[src/rtl/serial_frame_tx.sv]
// ---------------------------------------------------------------------------
// serial_frame_tx
//
// Purpose:
//    Parallel-to-serial UART-style frame transmitter. One accepted byte is sent
//    as a frame: start bit (0), eight data bits LSB first, an optional
//    even-parity bit, and a stop bit (1). Every bit is held on the line for
//    CLKS_PER_BIT clock cycles. done pulses for one cycle in the first idle
//    cycle after the stop bit. A new byte can be accepted in that same cycle,
//    so back-to-back frames have exactly one idle-high cycle between them.
//
// Parameters:
//    CLKS_PER_BIT  clock cycles per serial bit, legal range 2..255
//    PARITY_EN     1 = insert an even-parity bit after the data, 0 = no parity
//
// Ports:
//    clk       in   single clock, rising-edge active
//    rst       in   asynchronous, active-high reset
//    tx_data   in   [7:0] byte to transmit
//    tx_valid  in   tx_data is offered for transmission
//    tx_ready  out  block can accept a byte this cycle (IDLE only)
//    txd       out  serial line, idle-high, driven straight from a flop
//    busy      out  a frame is in progress
//    done      out  one-cycle pulse in the first IDLE cycle after a frame
// ---------------------------------------------------------------------------
module serial_frame_tx #(
   parameter int CLKS_PER_BIT = 4,
   parameter int PARITY_EN    = 1
) (
   input  logic       clk,
   input  logic       rst,
   input  logic [7:0] tx_data,
   input  logic       tx_valid,
   output logic       tx_ready,
   output logic       txd,
   output logic       busy,
   output logic       done
);

   typedef enum logic [2:0] {
      IDLE,
      START,
      DATA,
      PARITY,
      STOP
   } state_t;

   localparam logic [7:0] LAST_CNT = 8'(CLKS_PER_BIT - 1);

   state_t     state_q, state_d;
   logic [7:0] cnt_q, cnt_d;
   logic [2:0] idx_q, idx_d;
   logic [7:0] shift_q, shift_d;
   logic       parity_q, parity_d;
   logic       txd_q, txd_d;
   logic       done_q, done_d;
   logic       bit_end;

   // The last cycle of the current bit; every non-IDLE state advances here.
   assign bit_end = (cnt_q == LAST_CNT);

   // State register.
   always_ff @(posedge clk or posedge rst) begin
      if (rst) begin
         state_q <= IDLE;
      end else begin
         state_q <= state_d;
      end
   end

   // Next-state logic. DATA leaves only after bit index 7 has been held for a
   // full bit time, so the 3-bit index never wraps into a ninth data bit.
   always_comb begin
      state_d = state_q;
      case (state_q)
         IDLE: begin
            if (tx_valid) begin
               state_d = START;
            end
         end
         START: begin
            if (bit_end) begin
               state_d = DATA;
            end
         end
         DATA: begin
            if (bit_end && (idx_q == 3'd7)) begin
               state_d = (PARITY_EN != 0) ? PARITY : STOP;
            end
         end
         PARITY: begin
            if (bit_end) begin
               state_d = STOP;
            end
         end
         STOP: begin
            if (bit_end) begin
               state_d = IDLE;
            end
         end
         default: begin
            state_d = IDLE;
         end
      endcase
   end

   // Datapath registers: bit-time counter, data bit index, shift register,
   // latched parity, and the registered line and done outputs.
   always_ff @(posedge clk or posedge rst) begin
      if (rst) begin
         cnt_q    <= 8'd0;
         idx_q    <= 3'd0;
         shift_q  <= 8'd0;
         parity_q <= 1'b0;
         txd_q    <= 1'b1;
         done_q   <= 1'b0;
      end else begin
         cnt_q    <= cnt_d;
         idx_q    <= idx_d;
         shift_q  <= shift_d;
         parity_q <= parity_d;
         txd_q    <= txd_d;
         done_q   <= done_d;
      end
   end

   // Datapath next values. The byte and its parity are captured only while
   // IDLE, so tx_data/tx_valid activity during a frame is ignored. Parity is
   // taken at accept time because the shift register is consumed as bits go.
   always_comb begin
      cnt_d    = cnt_q;
      idx_d    = idx_q;
      shift_d  = shift_q;
      parity_d = parity_q;
      if (state_q == IDLE) begin
         cnt_d = 8'd0;
         idx_d = 3'd0;
         if (tx_valid) begin
            shift_d  = tx_data;
            parity_d = ^tx_data;
         end
      end else if (bit_end) begin
         cnt_d = 8'd0;
         if (state_q == DATA) begin
            idx_d   = idx_q + 3'd1;
            shift_d = {1'b0, shift_q[7:1]};
         end
      end else begin
         cnt_d = cnt_q + 8'd1;
      end
   end

   // Output logic. txd is precomputed from the next state so the line flop
   // already shows the new bit in the first cycle of each state; this keeps
   // txd a pure register output with no input-to-output combinational path.
   always_comb begin
      tx_ready = (state_q == IDLE);
      busy     = (state_q != IDLE);
      done_d   = (state_q == STOP) && bit_end;
      case (state_d)
         START:   txd_d = 1'b0;
         DATA:    txd_d = shift_d[0];
         PARITY:  txd_d = parity_d;
         default: txd_d = 1'b1;
      endcase
   end

   assign txd  = txd_q;
   assign done = done_q;

endmodule

[config.mk]
export PLATFORM = asap7
export DESIGN_NAME = serial_frame_tx
export DESIGN_NICKNAME = d
export VERILOG_FILES = /design/src/rtl/serial_frame_tx.sv
export SDC_FILE = /design/constraint.sdc
export NUM_CORES = 1
export LEC_CHECK = 0
export BUFFER_PORTS_ARGS = -buffer_cell BUFx4_ASAP7_75t_R
export CORE_MARGIN = 3
export CORE_UTILIZATION = 63
export CORNER = BC
export CTS_CLUSTER_DIAMETER = 25
export CTS_CLUSTER_SIZE = 40
export DETAILED_ROUTE_END_ITERATION = 10
export PLACE_DENSITY = 0.88
export SYNTH_ARGS = -nofsm -noshare
export SYNTH_HDL_FRONTEND = slang
export SYNTH_SLANG_ARGS = --single-unit
export TNS_END_PERCENT = 1
[constraint.sdc]
# times in ps, capacitances in fF
create_clock -name clk -period 435 [get_ports clk]
set_input_delay 130.5 -clock clk [delete_from_list [all_inputs] [get_ports clk]]
set_output_delay 130.5 -clock clk [all_outputs]
set_load 0.5 [all_outputs]
==> metrics, run 1 <==
# diodes 0; GPL Wtd Cong roughly 0.48; post-synthesis cell count approximately 140; share of cells above drive strength 1 0.254; starting density of the core 0.675; Syn Std Cell Area 20.7 µm²; Worst-path clk slew 30 ps; worst setup margin roughly 94 ps; relative slew slack 0.826; Hold Path Origin shift_q[6]; Worst Max-Slew Pin Slew around 56 ps; Mean Syn Cell Area ~0.15 µm²; Setup Viol. Count Final 0; Total Routed Length 358 µm; vias in the first global route approximately 1300; first-pass GRT wire length a little under 600 µm; H-Tree Depth 1; core area approximately 31 µm²; largest net degree at the start of global routing 26; crit path max-delay cell type DFFASRHQNx1; WL/cell roughly 1.7 µm; number of setup buffers added after CTS 0; Area growth, synth to finish 15.5%; status complete, no violations; DR iter-0 viols 55; Die Area approximately 140 µm²; std cell rows 20; DRC viols 0; register area approximately 9.5 µm²; clock sink count 25; nets@finish about 190; register area share after synthesis 0.459; Leak 11.4 nW; worst-skew pair later-pin latency between 30 and 40 ps; Filler cells approximately 150; pwr dens ~15000 nW/µm²; peak supply drop 8830 µV; hold path depth 2; clk root buf BUFx2; crit-path max cell delay approximately 67 ps; setup TNS 0 ps; skew final 2.90 ps; max_cap viols 0; dpl cells 209; reg2reg end idx_q[2]; vias post-DR around 1300; Worst Setup End Kind output pin; total gr overflow 0; dpl ws 141 ps; worst hold slack a little under 50 ps; Post-CTS Resized 0; post-synth cell types 29; antenna viol nets, final 0; maximum fanout along the worst path 9; hpwl dp between 200 and 300 µm; R2R Setup Slk ~230 ps; final clock period utilization by the worst path 0.785; Total GRT Usage 0.0325; clock buffer depth 2; Layout Cells excl Fill between 200 and 250; PortBufs 14; hold buffers post-CTS 0; fin. max-slew vios 0; Yosys reg bits 25; FMAX roughly 3000 MHz; Final min period between 300 and 400 ps; CTS tree done; Yosys warning count 1; crit-path cells AND3x1, INVx1, BUFx4; area of the multi-input gates between 9 and 10 µm²; CTS buffer count 3; Req. time, crit path ~300 ps; Die Ht ~12 µm; I/O Pins 15; R2R depth 5; worst path arrival time 211 ps; Setup CP Type flop to output pin; Critical Path Source Type flop; hold endpoint shift_q[6]; R2R Path Start state_q[0]; vias per cell approximately 6.3; final hold vios 0; HP Class flop to flop; RSZ-0062 raised after global routing no; die span in x ~12 µm; 1st-pass router iterations 2
[worst max-delay path, delay by kind of cell, from the launching register on]
kind                   cells  cell delay (ps)
flip-flops                 1               67
buffers and inverters      2               62
AND/OR/NAND/NOR            1               43
[metrics by stage]
step,total power [mW],utilization,area [µm²]
2_1_floorplan,0.321,-,21.7
3_3_place_gp,0.322,0.770,23.6
3_5_place_dp,0.327,0.770,23.6
4_1_cts,0.363,0.780,23.9
5_1_grt,0.376,0.780,23.9
6_report,0.363,0.780,23.9
[flip-flops by register name, indices dropped and copies added (netlist names)]
| name | count |
|---|---|
| idx_q | 3 |
| parity_q | 1 |
| done | 1 |
| state_q | 3 |
| cnt_q | 8 |
| txd | 1 |
| shift_q | 8 |
[worst max path at each step]
stage / from / endpoint
final: state_q[0] / busy
after global routing: state_q[0] / busy
after CTS: state_q[0] / busy
after detailed placement: state_q[0] / busy
after global placement: state_q[0] / busy
after floorplan: state_q[0] / busy
[report_power, final]
part	internal (mW)	leakage (nW)	switching [mW]
Clock	0.0124	0.174	0.0249
Combinational	0.0875	8.48	0.0895
Sequential	0.117	2.74	0.0312
Total	0.217	11.4	0.146
[Yosys cell counts, drive strengths merged]
| master | number | area [µm²] |
|---|---|---|
| XNOR2 | 8 | 1.30 |
| AOI221 | 1 | 0.204 |
| NOR2 | 5 | 0.437 |
| AND2 | 8 | 0.816 |
| AO221 | 1 | 0.146 |
| BUF | 6 | 0.816 |
| NAND3 | 2 | 0.321 |
| OA22 | 1 | 0.146 |
| OR3 | 3 | 0.262 |
| OR4 | 2 | 0.204 |
| XOR2 | 2 | 0.321 |
| OR2 | 2 | 0.175 |
| TIEHI | 1 | 0.0437 |
| AO22 | 6 | 0.787 |
| NAND2 | 9 | 0.846 |
| AND4 | 2 | 0.219 |
| INV | 18 | 0.787 |
| AND3 | 13 | 1.14 |
| AO21 | 13 | 1.14 |
| OA21 | 2 | 0.204 |
| DFFASRHQN | 25 | 9.48 |
| AND5 | 2 | 0.408 |
| OAI21 | 4 | 0.467 |
[routing by layer]
layer / up-vias / GRT usage / wire length (µm)
M2: 749 / 0.0674 / 124
M1: 500 / - / -
M7: - / 0 / 0
M4: 11 / 0.0151 / 40
M5: 0 / 0.0132 / 17
M6: 0 / 0 / 0
M3: 87 / 0.0628 / 176
[logic make-up after synthesis]
family	count (synthesis)	share of synthesized area
xor gates and xnor gates	10	0.0783
and+or+nand+nor	48	0.234
buffers and inverters	24	0.0776
AOI/OAI and AO/OA	28	0.150
DFF	25	0.459
other	1	0.00212
[cell usage in the layout (no fill, tap or decap), types with 3 or more instances in the layout]
| cell type | instances |
|---|---|
| NOR2x1 | 5 |
| AO22x1 | 6 |
| OR3x1 | 3 |
| AND3x1 | 13 |
| XNOR2x2 | 7 |
| NAND2x1 | 8 |
| OAI21x1 | 4 |
| BUFx2 | 4 |
| DFFASRHQNx1 | 25 |
| AO21x1 | 13 |
| TIEHIx1 | 25 |
| AND2x2 | 6 |
| INVx1 | 18 |
| BUFx4 | 14 |
[layout make-up]
class                   count  share of cell area
multi-input cells          86               0.400
clock buffers               4              0.0122
inverters                  18              0.0330
well taps                  40              0.0489
repair buffers             15              0.0635
flip-flops and latches     25               0.397
tie cells                  25              0.0458
Power figures use the tool's default switching activity.
==> run 2: changes to the inputs <==
- ABC_AREA: default -> 1
- CORE_UTILIZATION: 63 -> 53
- PLACE_DENSITY: 0.88 -> 0.79
- clock period: 435 -> 310 ps (I/O delays scaled with it)
==> metrics, run 2 <==
Hold Path Origin shift_q[7]; most frequent cells after synthesis 25 x DFFASRHQNx1, 24 x NOR2x1, 23 x INVx1; setup TNS 0 ps; uppermost layer routed M5; Req. time, crit path approximately 220 ps; I/O Pins 15; Area growth, synth to finish 18.1%; most frequent cells in the layout 25 x DFFASRHQNx1, 25 x TIEHIx1, 24 x NOR2x1; area leader, netlist DFFASRHQNx1; Post-DP Area 24.8 µm²; Setup Viol. Count Final 0; WL/cell about 1.5 µm; worst-skew pair later-pin latency between 30 and 40 ps; Switching Share 0.446; antenna viol nets, final 0; # diodes 0; register area share after synthesis 0.447; Worst-path clk slew 31 ps; peak supply drop between 6000 and 7000 µV; RSZ-0062 raised after global routing no; 1st-pass router iterations 4; clock sink count 25; vias in the first global route approximately 1300; start point of the critical path state_q[0]; M4 WL roughly 30 µm; cell-internal power ~290 µW; crit-path cells NAND2x2, NOR2x2, BUFx3, BUFx4; crit path max-delay cell type DFFASRHQNx1; share of cells above drive strength 1 0.259; Filler cells 195; worst path arrival time between 150 and 200 ps; CTS tree done; clock buffer depth 2; hpwl dp ~290 µm; Yosys reg bits 25; max_cap viols 0; Reg power frac 0.376; Yosys warning count 1; Total GRT Usage 0.0290; register area 9.48 µm²; clk root buf BUFx2; vias post-DR 1345; number of setup buffers added after CTS 0; Die Area 152 µm²; most numerous cell in the Yosys netlist DFFASRHQNx1; skew final 3.30 ps; R2R Path Start state_q[0]; largest registers cnt_q: 8 flops, shift_q: 8 flops; crit-path max cell delay about 67 ps; Clock power frac 0.102; HP Class flop to flop; Total Routed Length about 350 µm; nets@finish about 200; M3 WL post-DR about 180 µm; Die Ht around 12 µm; FMAX 3460 MHz; maximum fanout along the worst path 9; pwr dens around 21000 nW/µm²; Final min period 289 ps; total gr overflow 0; post-synthesis cell count about 150; ys async rst share 1.00; DR iter-0 viols 26; Mean Syn Cell Area 0.142 µm²; Syn Std Cell Area ~21 µm²; synth top area cells DFFASRHQNx1 45%, NOR2x1 9.9%, NAND2x1 4.9%; GPL Wtd Cong 0.481; final clock period utilization by the worst path 0.932; status complete, no violations; DRC viols 0; starting density of the core 0.570; first-pass GRT wire length about 570 µm; H-Tree Depth 1; Post-synth top flop DFFASRHQNx1; M2 WL about 130 µm; CTS buffer count 3; final hold vios 0; die span in x between 10 and 15 µm; Leak roughly 12 nW; fin. max-slew vios 0; switching power approximately 230 µW; combinational power share 0.523; top cell type's share of synthesized area 0.447; std cell rows 22; Post-CTS Resized 0; core area 37.2 µm²; hold buffers post-CTS 0; area of the multi-input gates 10.0 µm²; vias per cell between 5 and 6; largest net degree at the start of global routing 17; Worst Max-Slew Pin Slew approximately 99 ps; relative slew slack 0.690; PortBufs 14; Worst Setup End Kind output pin; Critical Path Source Type flop; fin area about 25 µm²; post-synth cell types 23; Setup CP Type flop to output pin
-- run 2: changes by cell type after synthesis, sizes merged, moves of 3 or more --
cell,change
AND2,-8
INV,+10
XOR2,+4
NAND2,+9
XNOR2,-6
AND3,-3
AO21,-7
NOR2,+23
OR3,-3
AOI21,+3
AO221,+5
AO22,-6
-- run 2: critical path, delay by kind of cell (launching register included) --
family / cells / cell delay (ps)
simple gates: 2 / 42
flops: 1 / 67
buf+inv: 2 / 47
-- run 2: worst paths after layout --
check / end / slack (ps) / cells past startpoint
max in group asynchronous: cnt_q[1] / 174 / 3
setup reg to reg: txd / 82 / 9
hold reg to reg: shift_q[7] / 47 / 2
min in group asynchronous: idx_q[2] / 79 / 2
hold / removal: shift_q[7] / 47 / 2
setup / recovery: tx_ready / 21 / 4
-- run 2: layout make-up --
class	instances	share of cell area
multi-input cells	91	0.400
flip-flops and latches	25	0.378
repair buffers	16	0.0640
inverters	28	0.0518
well taps	44	0.0512
tie cells	25	0.0436
clock buffers	4	0.0116
-- run 2: kinds of logic (layout without fill, tap and decap cells) --
logic type / count (synthesis) / count (layout) / synth area share
buffers and inverters: 32 / 48 / 0.0790
and+or+nand+nor: 58 / 58 / 0.277
DFF: 25 / 25 / 0.447
other: 1 / 25 / 0.00206
xor gates and xnor gates: 8 / 8 / 0.0605
AOI/OAI and AO/OA: 25 / 25 / 0.135
-- run 2: power by group through the flow --
stage               clock network, mW  registers, mW  logic, mW
floorplan                           0          0.187      0.250
global placement                    0          0.199      0.271
detailed placement                  0          0.200      0.275
CTS                            0.0541          0.197      0.276
global route                   0.0564          0.199      0.288
finish                         0.0532          0.196      0.273
-- run 2: through the flow --
| step | total power, mW | hold slack [ps] | util | worst slack (ps) | instances |
|---|---|---|---|---|---|
| 6_report | 0.523 | 47.0 | 0.674 | 21.0 | 233 |
| 5_1_grt | 0.544 | 47.1 | 0.674 | 15.5 | 233 |
| 4_1_cts | 0.527 | 46.5 | 0.674 | 21.7 | 233 |
| 3_5_place_dp | 0.475 | 45.3 | 0.666 | 66.4 | 229 |
| 3_3_place_gp | 0.469 | 45.8 | 0.666 | 68.6 | 229 |
| 2_1_floorplan | 0.437 | 43.7 | - | 103 | 173 |
-- run 2: per-layer routing --
metal / GRT usage / vias up
M1: - / 520
M2: 0.0586 / 746
M3: 0.0595 / 65
M4: 0.0116 / 14
M5: 0.0110 / 0
M6: 0 / 0
M7: 0 / -
